==> config.mk <==
export PLATFORM = ihp-sg13g2
export DESIGN_NAME = csp_fair_grant_arb_flat
export DESIGN_NICKNAME = d
export VERILOG_FILES = /design/src/rtl/csp_fair_grant_arb_if.sv /design/src/rtl/csp_fair_grant_arb.sv /design/src/flat_wrapper.sv
export SDC_FILE = /design/constraint.sdc
export NUM_CORES = 1
export LEC_CHECK = 0
export ABC_CLOCK_PERIOD_IN_PS = 4250
export BUFFER_PORTS_ARGS = -buffer_cell sg13g2_buf_2
export CORE_UTILIZATION = 58
export CTS_CLUSTER_DIAMETER = 30
export DETAILED_ROUTE_END_ITERATION = 7
export PLACE_DENSITY = 0.79
export SLEW_MARGIN = 20
export SYNTH_ARGS = -nofsm -noshare
export SYNTH_HDL_FRONTEND = slang
export SYNTH_HIERARCHICAL = 1
export SYNTH_SLANG_ARGS = --single-unit
==> constraint.sdc <==
create_clock -name CLK -period 4.25 [get_ports CLK]
set_input_delay 0.425 -clock CLK [delete_from_list [all_inputs] [get_ports CLK]]
set_output_delay 0.425 -clock CLK [all_outputs]
set_load 0.02 [all_outputs]
==> src/rtl/csp_fair_grant_arb_if.sv <==
// Request/grant bundle between the guard sources/consumer and the fair arbiter.
interface csp_fair_grant_arb_if #(
  parameter int GUARDS = 4
);
  localparam int IDX_W = (GUARDS > 1) ? $clog2(GUARDS) : 1;

  logic [GUARDS-1:0] req;
  logic              grant_ack;
  logic              grant_valid;
  logic [IDX_W-1:0]  grant_idx;
  logic [GUARDS-1:0] grant_onehot;
  logic              err;

  modport master (
    output req, grant_ack,
    input  grant_valid, grant_idx, grant_onehot, err
  );

  modport slave (
    input  req, grant_ack,
    output grant_valid, grant_idx, grant_onehot, err
  );
endinterface

==> src/rtl/csp_fair_grant_arb.sv <==
// Fair CSP guard arbiter: longest-waiting true guard wins, LFSR-rotated tie-break.
module csp_fair_grant_lane #(
  parameter int CNT_W = 8
) (
  input  logic             CLK,
  input  logic             _RESET,
  input  logic             eval,
  input  logic             snap_bit,
  input  logic             clr,
  output logic [CNT_W-1:0] cnt,
  output logic [CNT_W-1:0] upd
);
  // Saturates instead of wrapping so a starved guard never loses its seniority.
  assign upd = !snap_bit ? '0 : ((&cnt) ? cnt : cnt + CNT_W'(1));

  always_ff @(posedge CLK or negedge _RESET)
    if (!_RESET)   cnt <= '0;
    else if (eval) cnt <= upd;
    else if (clr)  cnt <= '0;
endmodule

module csp_fair_grant_arb #(
  parameter int          GUARDS = 4,
  parameter int          CNT_W  = 8,
  parameter logic [15:0] SEED   = 16'h0001
) (
  input  logic                 CLK,
  input  logic                 _RESET,
  csp_fair_grant_arb_if.slave  bus
);
  localparam int          IDX_W     = (GUARDS > 1) ? $clog2(GUARDS) : 1;
  localparam logic [15:0] LFSR_INIT = (SEED == 16'h0) ? 16'h0001 : SEED;

  typedef enum logic [1:0] {IDLE = 2'd0, EVAL = 2'd1, GRANT = 2'd2} state_t;

  state_t                        state, nstate;
  logic [GUARDS-1:0]             snap;
  logic [15:0]                   lfsr;
  logic [IDX_W-1:0]              grant_idx_q;
  logic                          err_q;
  logic                          capture, eval, accept, valid;
  logic [GUARDS-1:0]             clr_vec;
  logic [GUARDS-1:0][CNT_W-1:0]  history, upd;
  logic [CNT_W-1:0]              max_cnt;
  logic [GUARDS-1:0]             cand;
  logic [IDX_W-1:0]              sel;
  logic [7:0]                    ptr;
  logic                          found;
  int                            j;

  always_ff @(posedge CLK or negedge _RESET)
    if (!_RESET) state <= IDLE;
    else         state <= nstate;

  always_comb begin
    nstate = state;
    case (state)
      IDLE:    if (|bus.req)     nstate = EVAL;
      EVAL:                      nstate = GRANT;
      GRANT:   if (bus.grant_ack) nstate = IDLE;
      default:                   nstate = IDLE;
    endcase
  end

  always_comb begin
    capture = 1'b0;
    eval    = 1'b0;
    accept  = 1'b0;
    valid   = 1'b0;
    case (state)
      IDLE:  capture = |bus.req;
      EVAL:  eval    = 1'b1;
      GRANT: begin
        valid  = 1'b1;
        accept = bus.grant_ack;
      end
      default: ;
    endcase
  end

  assign clr_vec = accept ? (GUARDS'(1) << grant_idx_q) : '0;

  for (genvar g = 0; g < GUARDS; g++) begin : g_lane
    csp_fair_grant_lane #(.CNT_W(CNT_W)) u_lane (
      .CLK      (CLK),
      ._RESET   (_RESET),
      .eval     (eval),
      .snap_bit (snap[g]),
      .clr      (clr_vec[g]),
      .cnt      (history[g]),
      .upd      (upd[g])
    );
  end

  always_comb begin
    max_cnt = '0;
    for (int i = 0; i < GUARDS; i++)
      if (snap[i] && upd[i] > max_cnt) max_cnt = upd[i];
  end

  always_comb begin
    for (int i = 0; i < GUARDS; i++)
      cand[i] = snap[i] && (upd[i] == max_cnt);
  end

  // Rotating first-candidate search starting at the LFSR pointer.
  assign ptr = lfsr[7:0] % 8'(GUARDS);

  always_comb begin
    sel   = '0;
    found = 1'b0;
    j     = 0;
    for (int k = 0; k < GUARDS; k++) begin
      j = (int'(ptr) + k) % GUARDS;
      if (!found && cand[IDX_W'(j)]) begin
        found = 1'b1;
        sel   = IDX_W'(j);
      end
    end
  end

  always_ff @(posedge CLK or negedge _RESET)
    if (!_RESET) begin
      snap        <= '0;
      lfsr        <= LFSR_INIT;
      grant_idx_q <= '0;
      err_q       <= 1'b0;
    end else begin
      lfsr <= {1'b0, lfsr[15:1]} ^ (lfsr[0] ? 16'hB400 : 16'h0000);
      if (capture) snap        <= bus.req;
      if (eval)    grant_idx_q <= sel;
      if (valid && !bus.req[grant_idx_q]) err_q <= 1'b1;
    end

  assign bus.grant_valid  = valid;
  assign bus.grant_idx    = grant_idx_q;
  assign bus.grant_onehot = valid ? (GUARDS'(1) << grant_idx_q) : '0;
  assign bus.err          = err_q;
endmodule
==> src/flat_wrapper.sv <==
// flat-port wrapper written by rule: the top's interface ports become plain ports
module csp_fair_grant_arb_flat 
#(
  parameter int          GUARDS = 4,
  parameter int          CNT_W  = 8,
  parameter logic [15:0] SEED   = 16'h0001
)
  (CLK, _RESET, bus_req, bus_grant_ack, bus_grant_valid, bus_grant_idx, bus_grant_onehot, bus_err);
  csp_fair_grant_arb_if #(.GUARDS(GUARDS)) bus_i ();
  input  logic CLK;
  input  logic _RESET;
  input wire logic [$bits(bus_i.req)-1:0] bus_req;
  input wire logic [$bits(bus_i.grant_ack)-1:0] bus_grant_ack;
  output wire logic [$bits(bus_i.grant_valid)-1:0] bus_grant_valid;
  output wire logic [$bits(bus_i.grant_idx)-1:0] bus_grant_idx;
  output wire logic [$bits(bus_i.grant_onehot)-1:0] bus_grant_onehot;
  output wire logic [$bits(bus_i.err)-1:0] bus_err;
  assign bus_i.req = bus_req;
  assign bus_i.grant_ack = bus_grant_ack;
  assign bus_grant_valid = bus_i.grant_valid;
  assign bus_grant_idx = bus_i.grant_idx;
  assign bus_grant_onehot = bus_i.grant_onehot;
  assign bus_err = bus_i.err;
  csp_fair_grant_arb #(.GUARDS(GUARDS), .CNT_W(CNT_W), .SEED(SEED)) u_core (.CLK(CLK), ._RESET(_RESET), .bus(bus_i));
endmodule
==> results of run 1 <==
-- final timing paths --
kind / from / end / slack [ns]
worst max register to register: u_core/g_lane[1].u_lane/cnt[3] / u_core/bus.grant_idx[1] / -0.06
min in group asynchronous: _RESET / u_core/bus.grant_idx[0] / 0.36
worst min-delay path: u_core/lfsr[9] / u_core/lfsr[8] / 0.20
worst max-delay path: u_core/g_lane[1].u_lane/cnt[3] / u_core/bus.grant_idx[1] / -0.06
max in group asynchronous: _RESET / u_core/g_lane[1].u_lane/cnt[4] / 3.37
worst min register to register: u_core/lfsr[9] / u_core/lfsr[8] / 0.20
-- placed cells by master (no fill, tap or decap), types with 2 or more instances in the layout --
master    synthesis  routed
or3_1             2       2
o21ai_1          78      78
a221oi_1         20      20
a21oi_1          72      66
nor4_2            2       2
xnor2_1          31      31
dfrbpq_1         57      51
nand3_1          36      36
a22oi_1          12      12
and4_2            0       2
nand2b_1         22      22
a21oi_2           0       6
inv_2             1       3
or4_1             3       3
inv_1            62      67
buf_8             7      21
buf_4            10       5
mux2_2            4       4
a21o_1            9       9
buf_1            22     101
or2_1             8       8
xor2_1           14      14
buf_2             7      24
nor4_1            6       6
nor3_1           19      18
mux2_1           27      27
and2_1           36      36
nor2_1           77      71
dfrbpq_2          0       6
nor2b_2           0       4
nand4_1           7       7
nand2_1          68      68
nor2b_1          16      12
nor2_2            0       6
and4_1           10       8
-- power breakdown --
group	internal (W)	switching, W
combinational	0.000759	0.000944
clock	0.000288	0.000175
sequential	0.000815	0.0000697
total	0.00186	0.00119
-- state kept, by name, summed over array words and instances, names as in the netlist --
name / count
u_core/g_lane.u_lane/cnt: 32
u_core/lfsr: 16
u_core/snap: 4
u_core/bus.grant_idx: 2
u_core/state: 2
u_core/bus.err: 1
-- cells by family after synthesis --
logic type             synth area share [%]
multiplexers                           6.38
buffers and inverters                  9.21
flip-flops                             29.3
XOR/XNOR                               6.85
AND/OR/NAND/NOR                        28.4
AO/OA/AOI/OAI                          19.9
-- worst max-delay path, delay by kind of cell, from the launching register on --
family	cells	cell delay, ns
simple gates	12	1.76
compound gates	7	1.16
buf+inv	5	0.62
mux	3	0.47
flops	1	0.20
-- repair_timing --
item,in CTS,in global routing
pin swaps,1,31
gates resized for setup,7,31
setup buffers,2,25
endpoints found under the setup margin,2,2
-- cell type report --
class | instances | area, um^2
Multi-Input combinational cell | 581 | 5940
Sequential cell | 57 | 2800
Inverter | 63 | 348
Clock inverter | 7 | 38.1
Fill cell | 784 | 5270
Clock buffer | 17 | 392
Timing Repair Buffer | 134 | 1130
-- metal layers --
metal   track usage, %  vias to the layer above  wire length, um
Metal3            16.6                      376             9190
Metal1               -                     2820                -
Metal2            28.0                     2754            10400
Metal4            1.00                       13             2150
Metal5               0                        -              145
-- stage by stage --
step	total power [W]	TNS, ns	std cells
CTS	0.00293	0	834
global placement	0.00237	0	808
floorplan	0.00203	0	747
global route	0.00322	-0.485	859
detailed placement	0.00243	-0.180	808
finish	0.00305	-0.106	859
==> results_dict.tcl, run 1 <==
set metrics [dict create \
    final_cell_area_um2 10700 \
    fin_crit_sh_pct 101 \
    clkTransAtPathRegs_ns 0.03 \
    num_antenna_cells 0 \
    syn2layout_area_growth_pct 11.7 \
    drc 0 \
    ys_ff_latch 57 \
    netlist_instances 747 \
    wirelength_um 21800 \
    violations "fanout limit, setup timing" \
    ir_drop_uv 6920 \
    grt_pass1_wl_um 34300 \
    finClkSkew_ns 0.00926 \
    syn_nets 754 \
    nets 861 \
    hold_depth 0 \
    grt_overflow 0 \
    fp.coreArea_um2 15900 \
    avgViaCountPerCell 6.94 \
    p_per_area_nw_per_um2 286 \
    avgRoutedWirePerCell_um 25.4 \
    ios 15 \
    crit_required_ns 4.47 \
    avgSynthCellArea_um2 12.8 \
    drv_fanout 1 \
    utilization_pct 66.9 \
    h-tree-depth 4 \
    grt_max_degree 17 \
    yosys-top-cells-area "dfrbpq_1 29%, o21ai_1 7.4%, a21oi_1 6.9%, nor2_1 5.9%, nand2_1 5.2%" \
    crit_type "flip-flop to flip-flop" \
    root_buffer "buf_4" \
    yosysMostFrequentCell "o21ai_1" \
    post-place-ws_ns -0.0913 \
    cts.sinks 57 \
    firstDrtPassIters 4 \
    leakagePower_nw 393 \
    initial_core_util_pct 59.9 \
    drive_above_1_share_pct 9.78 \
    first_iter_violations 513 \
    crit_path_max_incr_delay_ns 0.22 \
    max_freq_mhz 232 \
    r2r.worst_path.cells 27 \
    place_area_um2 9880 \
    hold_ws_ns 0.195 \
    grt_usage_pct 11.1 \
    cts_hold_buffers 0 \
    hold_class "flip-flop to flip-flop" \
    die_y_um 163 \
    cts_buffer_depth 2 \
    io_buffer_count 14 \
    max_cap_violations 0 \
    period_needed_ns 4.31 \
    hold_viol_final 0 \
    gp_congestion 0.550 \
    syn_area_um2 9530 \
    cts_tree "built" \
    dp_hpwl_um 16500 \
    yosysTopAreaCell "dfrbpq_1" \
    cpMaxStageDelayCell "and4_2" \
    cpMostUsedCell "a221oi_1" \
    worstMarginPinSlew_ns 0.477 \
    detail-route-antenna-nets 0 \
    setup_slack_ns -0.0550 \
    synth_commonest_cells "78 x o21ai_1, 77 x nor2_1, 72 x a21oi_1, 68 x nand2_1, 62 x inv_1" \
    arrival_ns 4.52 \
    slew_viol_final 0 \
    ys_seq_area_share_pct 29.3 \
    vias 5963 \
    cts-buffers-inserted 17 \
    dieArea_um2 26600 \
    synth.distinct_cells 32 \
    grt_antenna_before_repair 0 \
    setup.worst_path.start_class "flip-flop" \
    netlist.area_leader.share_pct 29.3 \
    chipWidth_um 163 \
    cp-end-kind "flip-flop" \
    grt_pass1_vias 5437 \
    max_slew_margin_pct 81.0 \
    crit_fanout 7 \
    rsz0062_at_grt "true" \
    tapCellCount 0 \
    clk_latency_ns 0.33 \
    setup_viol 2 \
    ys_warn_count 8 \
    row_count 33 \
    ys.flop_type "dfrbpq_1" \
    status "finished with violations" \
]
(Power assumes the default switching activity.)
==> run 2: changes to the inputs <==
- ABC_CLOCK_PERIOD_IN_PS: 4250 -> 4000
- CORE_UTILIZATION: 58 -> 63
- PLACE_DENSITY: 0.79 -> 0.82
- clock period: 4.25 -> 4 ns (I/O delays scaled with it)
==> results_dict.tcl, run 2 (synthesized netlist as in run 1, its figures left out) <==
set metrics [dict create \
    status "finished with violations" \
    violations "fanout limit, setup timing" \
    clk_latency_ns 0.34 \
    utilization_pct 74.5 \
    chipWidth_um 158 \
    drive_above_1_share_pct 10.8 \
    layout_commonest_cell "buf_1" \
    cp_top_family "simple AND/OR/NAND/NOR gates" \
    cts_tree "built" \
    row_count 32 \
    leakagePower_nw 311 \
    setup.worst_path.start_class "flip-flop" \
    crit_path_max_incr_delay_ns 0.22 \
    max_cap_violations 0 \
    top_register "u_core/g_lane.u_lane/cnt" \
    grt_antenna_before_repair 0 \
    hold_class "flip-flop to flip-flop" \
    fin_setup_tns_ns -0.669 \
    crit_fanout 5 \
    fin_crit_sh_pct 109 \
    max_slew_margin_pct 83.4 \
    clkTransAtPathRegs_ns 0.03 \
    wl_metal3_um 9300 \
    hold_viol_final 0 \
    grt_pass1_vias 5722 \
    initial_core_util_pct 64.4 \
    num_antenna_cells 0 \
    ir_drop_uv 5450 \
    cp.buffers_inverters 7 \
    cpMaxStageDelayCell "and4_2" \
    vias 6246 \
    wirelength_um 22900 \
    setup_slack_ns -0.348 \
    setup_viol 2 \
    max_freq_mhz 230 \
    die_y_um 158 \
    avgRoutedWirePerCell_um 25.4 \
    grt_max_degree 17 \
    cp-end-kind "flip-flop" \
    fp.coreArea_um2 14800 \
    arrival_ns 4.54 \
    h-tree-depth 4 \
    syn2layout_area_growth_pct 15.7 \
    dp_hpwl_um 16900 \
    rsz0062_at_grt "true" \
    grt_pass1_wl_um 35900 \
    slew_viol_final 0 \
    first_iter_violations 558 \
    ios 15 \
    grt_usage_pct 12.4 \
    dieArea_um2 25000 \
    finClkSkew_ns 0.00929 \
    wl_metal2_um 10900 \
    root_buffer "buf_4" \
    nets 904 \
    fillers 664 \
    drc 0 \
    crit_required_ns 4.19 \
    worstMarginPinSlew_ns 0.415 \
    post-place-ws_ns -0.356 \
    p_per_area_nw_per_um2 312 \
    cts_hold_buffers 0 \
    grt_overflow 0 \
    crit_type "flip-flop to flip-flop" \
    top_regs "u_core/g_lane.u_lane/cnt x32, u_core/lfsr x16, u_core/snap x4" \
    cts-buffers-inserted 17 \
    cts.sinks 57 \
    largest_register_ffs 32 \
    cts_buffer_depth 2 \
    detail-route-antenna-nets 0 \
    layout_common_cells "132 x buf_1, 78 x o21ai_1, 70 x nor2_1, 67 x inv_1, 67 x nand2_1" \
    tapCellCount 0 \
    period_needed_ns 4.35 \
    firstDrtPassIters 5 \
    drv_fanout 1 \
    gp_congestion 0.531 \
    wl_metal4_um 2680 \
    io_buffer_count 14 \
    avgViaCountPerCell 6.92 \
    cpMostUsedCell "a221oi_1" \
]
-- run 2: changes by cell type in the layout (fill, tap and decap cells not counted), moves of 2 or more --
cell	delta
buf_8	+2
dfrbpq_1	+5
dfrbpq_2	-5
buf_1	+31
buf_2	+12
buf_4	-2
-- run 2: where the power goes --
part	internal (W)	switching, W	total, W
Sequential	0.000865	0.0000649	0.000930
Combinational	0.000920	0.00111	0.00203
Clock	0.000306	0.000182	0.000488
-- run 2: timing repair --
action | CTS | global route
setup endpoints to repair | 2 | 2
gates resized for setup | 26 | 26
setup buffers | 16 | 14
pin swaps | 17 | 31
endpoints found under the hold margin | 0 | 0
-- run 2: cell type report --
cell class	count	area, um^2	area share [%]
Multi-Input combinational cell	581	5980	54.2
Sequential cell	57	2790	25.3
Timing Repair Buffer	177	1480	13.4
Clock buffer	17	392	3.55
Inverter	63	348	3.16
Clock inverter	7	38.1	0.346
-- run 2: routing by layer --
layer   vias to the layer above  share of wire [%]  track usage, %
Metal1                     2909                  -               -
Metal2                     2858                 47            32.1
Metal3                      475                 41            18.0
Metal4                        4                 12            1.03
Metal5                        -               0.27           0.101
-- run 2: per-stage QoR --
step           hold WS (ns)  cell area (um^2)  instances  power, W
2_1_floorplan         0.184              9530        747   0.00216
4_1_cts               0.201             10800        888   0.00328
5_1_grt               0.199             11000        902   0.00362
6_report              0.199             11000        902   0.00345
3_3_place_gp          0.186             10100        848   0.00258
3_5_place_dp          0.188             10100        848   0.00266
-- run 2: worst paths after layout --
check / startpoint / endpoint / slack [ns] / cells after the start
setup / recovery: u_core/g_lane[1].u_lane/cnt[2] / u_core/bus.grant_idx[0] / -0.35 / 30
hold reg to reg: u_core/lfsr[5] / u_core/lfsr[4] / 0.20 / 0
min in group asynchronous: _RESET / u_core/g_lane[0].u_lane/cnt[1] / 0.29 / 1
setup reg to reg: u_core/g_lane[1].u_lane/cnt[2] / u_core/bus.grant_idx[0] / -0.35 / 30
hold / removal: u_core/lfsr[5] / u_core/lfsr[4] / 0.20 / 0
max in group asynchronous: _RESET / u_core/g_lane[1].u_lane/cnt[3] / 2.97 / 4
-- run 2: worst reg2reg max path, delay by kind of cell (launching register included) --
kind                   cells  stage delay [ns]
muxes                      2             0.32
DFF                        1             0.19
AOI/OAI and AO/OA         10             1.33
buffers and inverters      7             0.82
and+or+nand+nor           11             1.55
==> run 3: changes to the inputs <==
- ABC_AREA: default -> 1
- HOLD_SLACK_MARGIN: default -> 0.08
==> results_dict.tcl, run 3 <==
set metrics [dict create \
    initial_core_util_pct 65.8 \
    period_needed_ns 4.87 \
    cts-buffers-inserted 17 \
    crit_fanout 5 \
    dieArea_um2 23300 \
    avgSynthCellArea_um2 11.8 \
    drv_fanout 1 \
    fin_crit_sh_pct 122 \
    fin_setup_tns_ns -1.72 \
    ys_warn_count 8 \
    netlist.area_leader.share_pct 32.0 \
    crit_type "flip-flop to flip-flop" \
    grt_antenna_before_repair 0 \
    drive_above_1_share_pct 23.0 \
    netlist_instances 742 \
    largest_register_ffs 32 \
    grt_overflow 0 \
    syn_area_um2 8730 \
    num_antenna_cells 0 \
    hold_class "flip-flop to flip-flop" \
    cpMostUsedCell "nand2_2" \
    cts_tree "built" \
    die_y_um 153 \
    layout_common_cells "185 x nand2_1, 150 x buf_1, 126 x nand3_1, 88 x nand2_2, 67 x inv_1" \
    cts_hold_buffers 0 \
    avgViaCountPerCell 6.69 \
    vias 6323 \
    clkTransAtPathRegs_ns 0.03 \
    tapCellCount 0 \
    cts_buffer_depth 2 \
    crit_path_max_incr_delay_ns 0.21 \
    avgRoutedWirePerCell_um 25.9 \
    arrival_ns 5.08 \
    status "finished with violations" \
    first_iter_violations 739 \
    crit_required_ns 4.21 \
    rsz0062_at_grt "true" \
    violations "fanout limit, setup timing" \
    post-place-ws_ns -0.290 \
    yosysTopAreaCell "dfrbpq_1" \
    yosys-top-cells-area "dfrbpq_1 32%, nand2_1 20%, nand3_1 13%, a21oi_1 4.8%, nand2_2 4.7%" \
    max_freq_mhz 205 \
    detail-route-antenna-nets 0 \
    drc 0 \
    grt_pass1_vias 5668 \
    syn2layout_area_growth_pct 25.8 \
    cp_top_family "simple AND/OR/NAND/NOR gates" \
    slew_viol_final 0 \
    chipWidth_um 153 \
    root_buffer "buf_4" \
    hold_viol_final 0 \
    synth.distinct_cells 27 \
    setup.worst_path.start_class "flip-flop" \
    top_register "u_core/g_lane.u_lane/cnt" \
    layout_commonest_cell "nand2_1" \
    setup_viol 2 \
    synth_commonest_cells "235 x nand2_1, 126 x nand3_1, 63 x inv_1, 57 x dfrbpq_1, 51 x nor2_1" \
    max_cap_violations 0 \
    yosysMostFrequentCell "nand2_1" \
    cts.sinks 57 \
    io_buffer_count 14 \
    finClkSkew_ns 0.00651 \
    worstMarginPinSlew_ns 0.456 \
    top_regs "u_core/g_lane.u_lane/cnt x32, u_core/lfsr x16, u_core/snap x4" \
    syn_nets 749 \
    ys.flop_type "dfrbpq_1" \
    fp.coreArea_um2 13300 \
    ys_ff_latch 57 \
    wirelength_um 24500 \
    max_slew_margin_pct 81.8 \
    grt_max_degree 17 \
    setup_slack_ns -0.867 \
    cpMaxStageDelayCell "nor4_2" \
    dp_hpwl_um 14300 \
    ios 15 \
    h-tree-depth 4 \
    clk_latency_ns 0.33 \
    gp_congestion 0.543 \
    grt_pass1_wl_um 35100 \
    cp-end-kind "flip-flop" \
    nets 947 \
    grt_usage_pct 12.9 \
    cp.buffers_inverters 9 \
    ys_seq_area_share_pct 32.0 \
    firstDrtPassIters 5 \
    row_count 30 \
]
==> run 3: repair_timing <==
| item | 4_1_cts | 5_1_grt |
|---|---|---|
| gates cloned | 0 | 0 |
| setup buffers | 71 | 35 |
| resized for setup | 49 | 76 |
| endpoints found under the setup margin | 2 | 2 |
| pin swaps | 25 | 47 |
==> run 3: metal layers <==
metal   part of all wire (%)  wire length [um]  vias up  global-route usage [%]
Metal2                    44             10700     2762                    33.3
Metal4                    20              4910       32                    3.53
Metal1                     -                 -     2849                       -
Metal5                  0.64               157        -                   0.121
Metal3                    35              8680      680                    17.1
==> run 3: kinds of logic (layout without fill, tap and decap cells) <==
group / Yosys count / after routing / share of synthesized area, %
and+or+nand+nor: 519 / 519 / 50.0
buffers and inverters: 80 / 283 / 7.02
DFF: 57 / 57 / 32.0
AOI/OAI and AO/OA: 55 / 55 / 5.73
xor gates and xnor gates: 29 / 29 / 4.82
muxes: 2 / 2 / 0.416
==> run 3: worst reg2reg max path: cells and delay by family (launching register included) <==
kind	cells	stage delay [ns]
AO/OA/AOI/OAI	2	0.24
XOR/XNOR	1	0.08
buffers and inverters	9	1.00
flip-flops	1	0.19
AND/OR/NAND/NOR	40	3.23
==> run 3: layout make-up <==
| cell class | instances | area [um^2] |
|---|---|---|
| clock buffers | 17 | 392 |
| clock inverters | 7 | 38.1 |
| fillers | 491 | 2300 |
| inverters | 63 | 352 |
| multi-input cells | 605 | 5710 |
| flip-flops and latches | 57 | 2790 |
| repair buffers | 196 | 1700 |
==> run 3: through the flow <==
step	util (%)	instances	hold slack, ns	instance area (um^2)
final	82.7	945	0.194	11000
after global routing	82.7	945	0.199	11000
after CTS	78.9	919	0.195	10500
after detailed placement	69.7	824	0.186	9260
after global placement	69.7	824	0.186	9260
after floorplan	-	742	0.184	8730
==> run 3: final timing paths <==
path                                                startpoint                             end  slack (ns)  cells after the start
worst max register to register  u_core/g_lane[0].u_lane/cnt[2]         u_core/bus.grant_idx[0]       -0.87                     52
worst min-delay path                            u_core/lfsr[5]                  u_core/lfsr[4]        0.19                      0
worst min register to register                  u_core/lfsr[5]                  u_core/lfsr[4]        0.19                      0
max in group asynchronous                               _RESET  u_core/g_lane[0].u_lane/cnt[2]        2.91                      4
worst max-delay path            u_core/g_lane[0].u_lane/cnt[2]         u_core/bus.grant_idx[0]       -0.87                     52
min in group asynchronous                               _RESET  u_core/g_lane[3].u_lane/cnt[5]        0.28                      1
Power of run 3 is not shown: default switching activity piles up to over one toggle a cycle in this logic, so the estimate is an artifact.
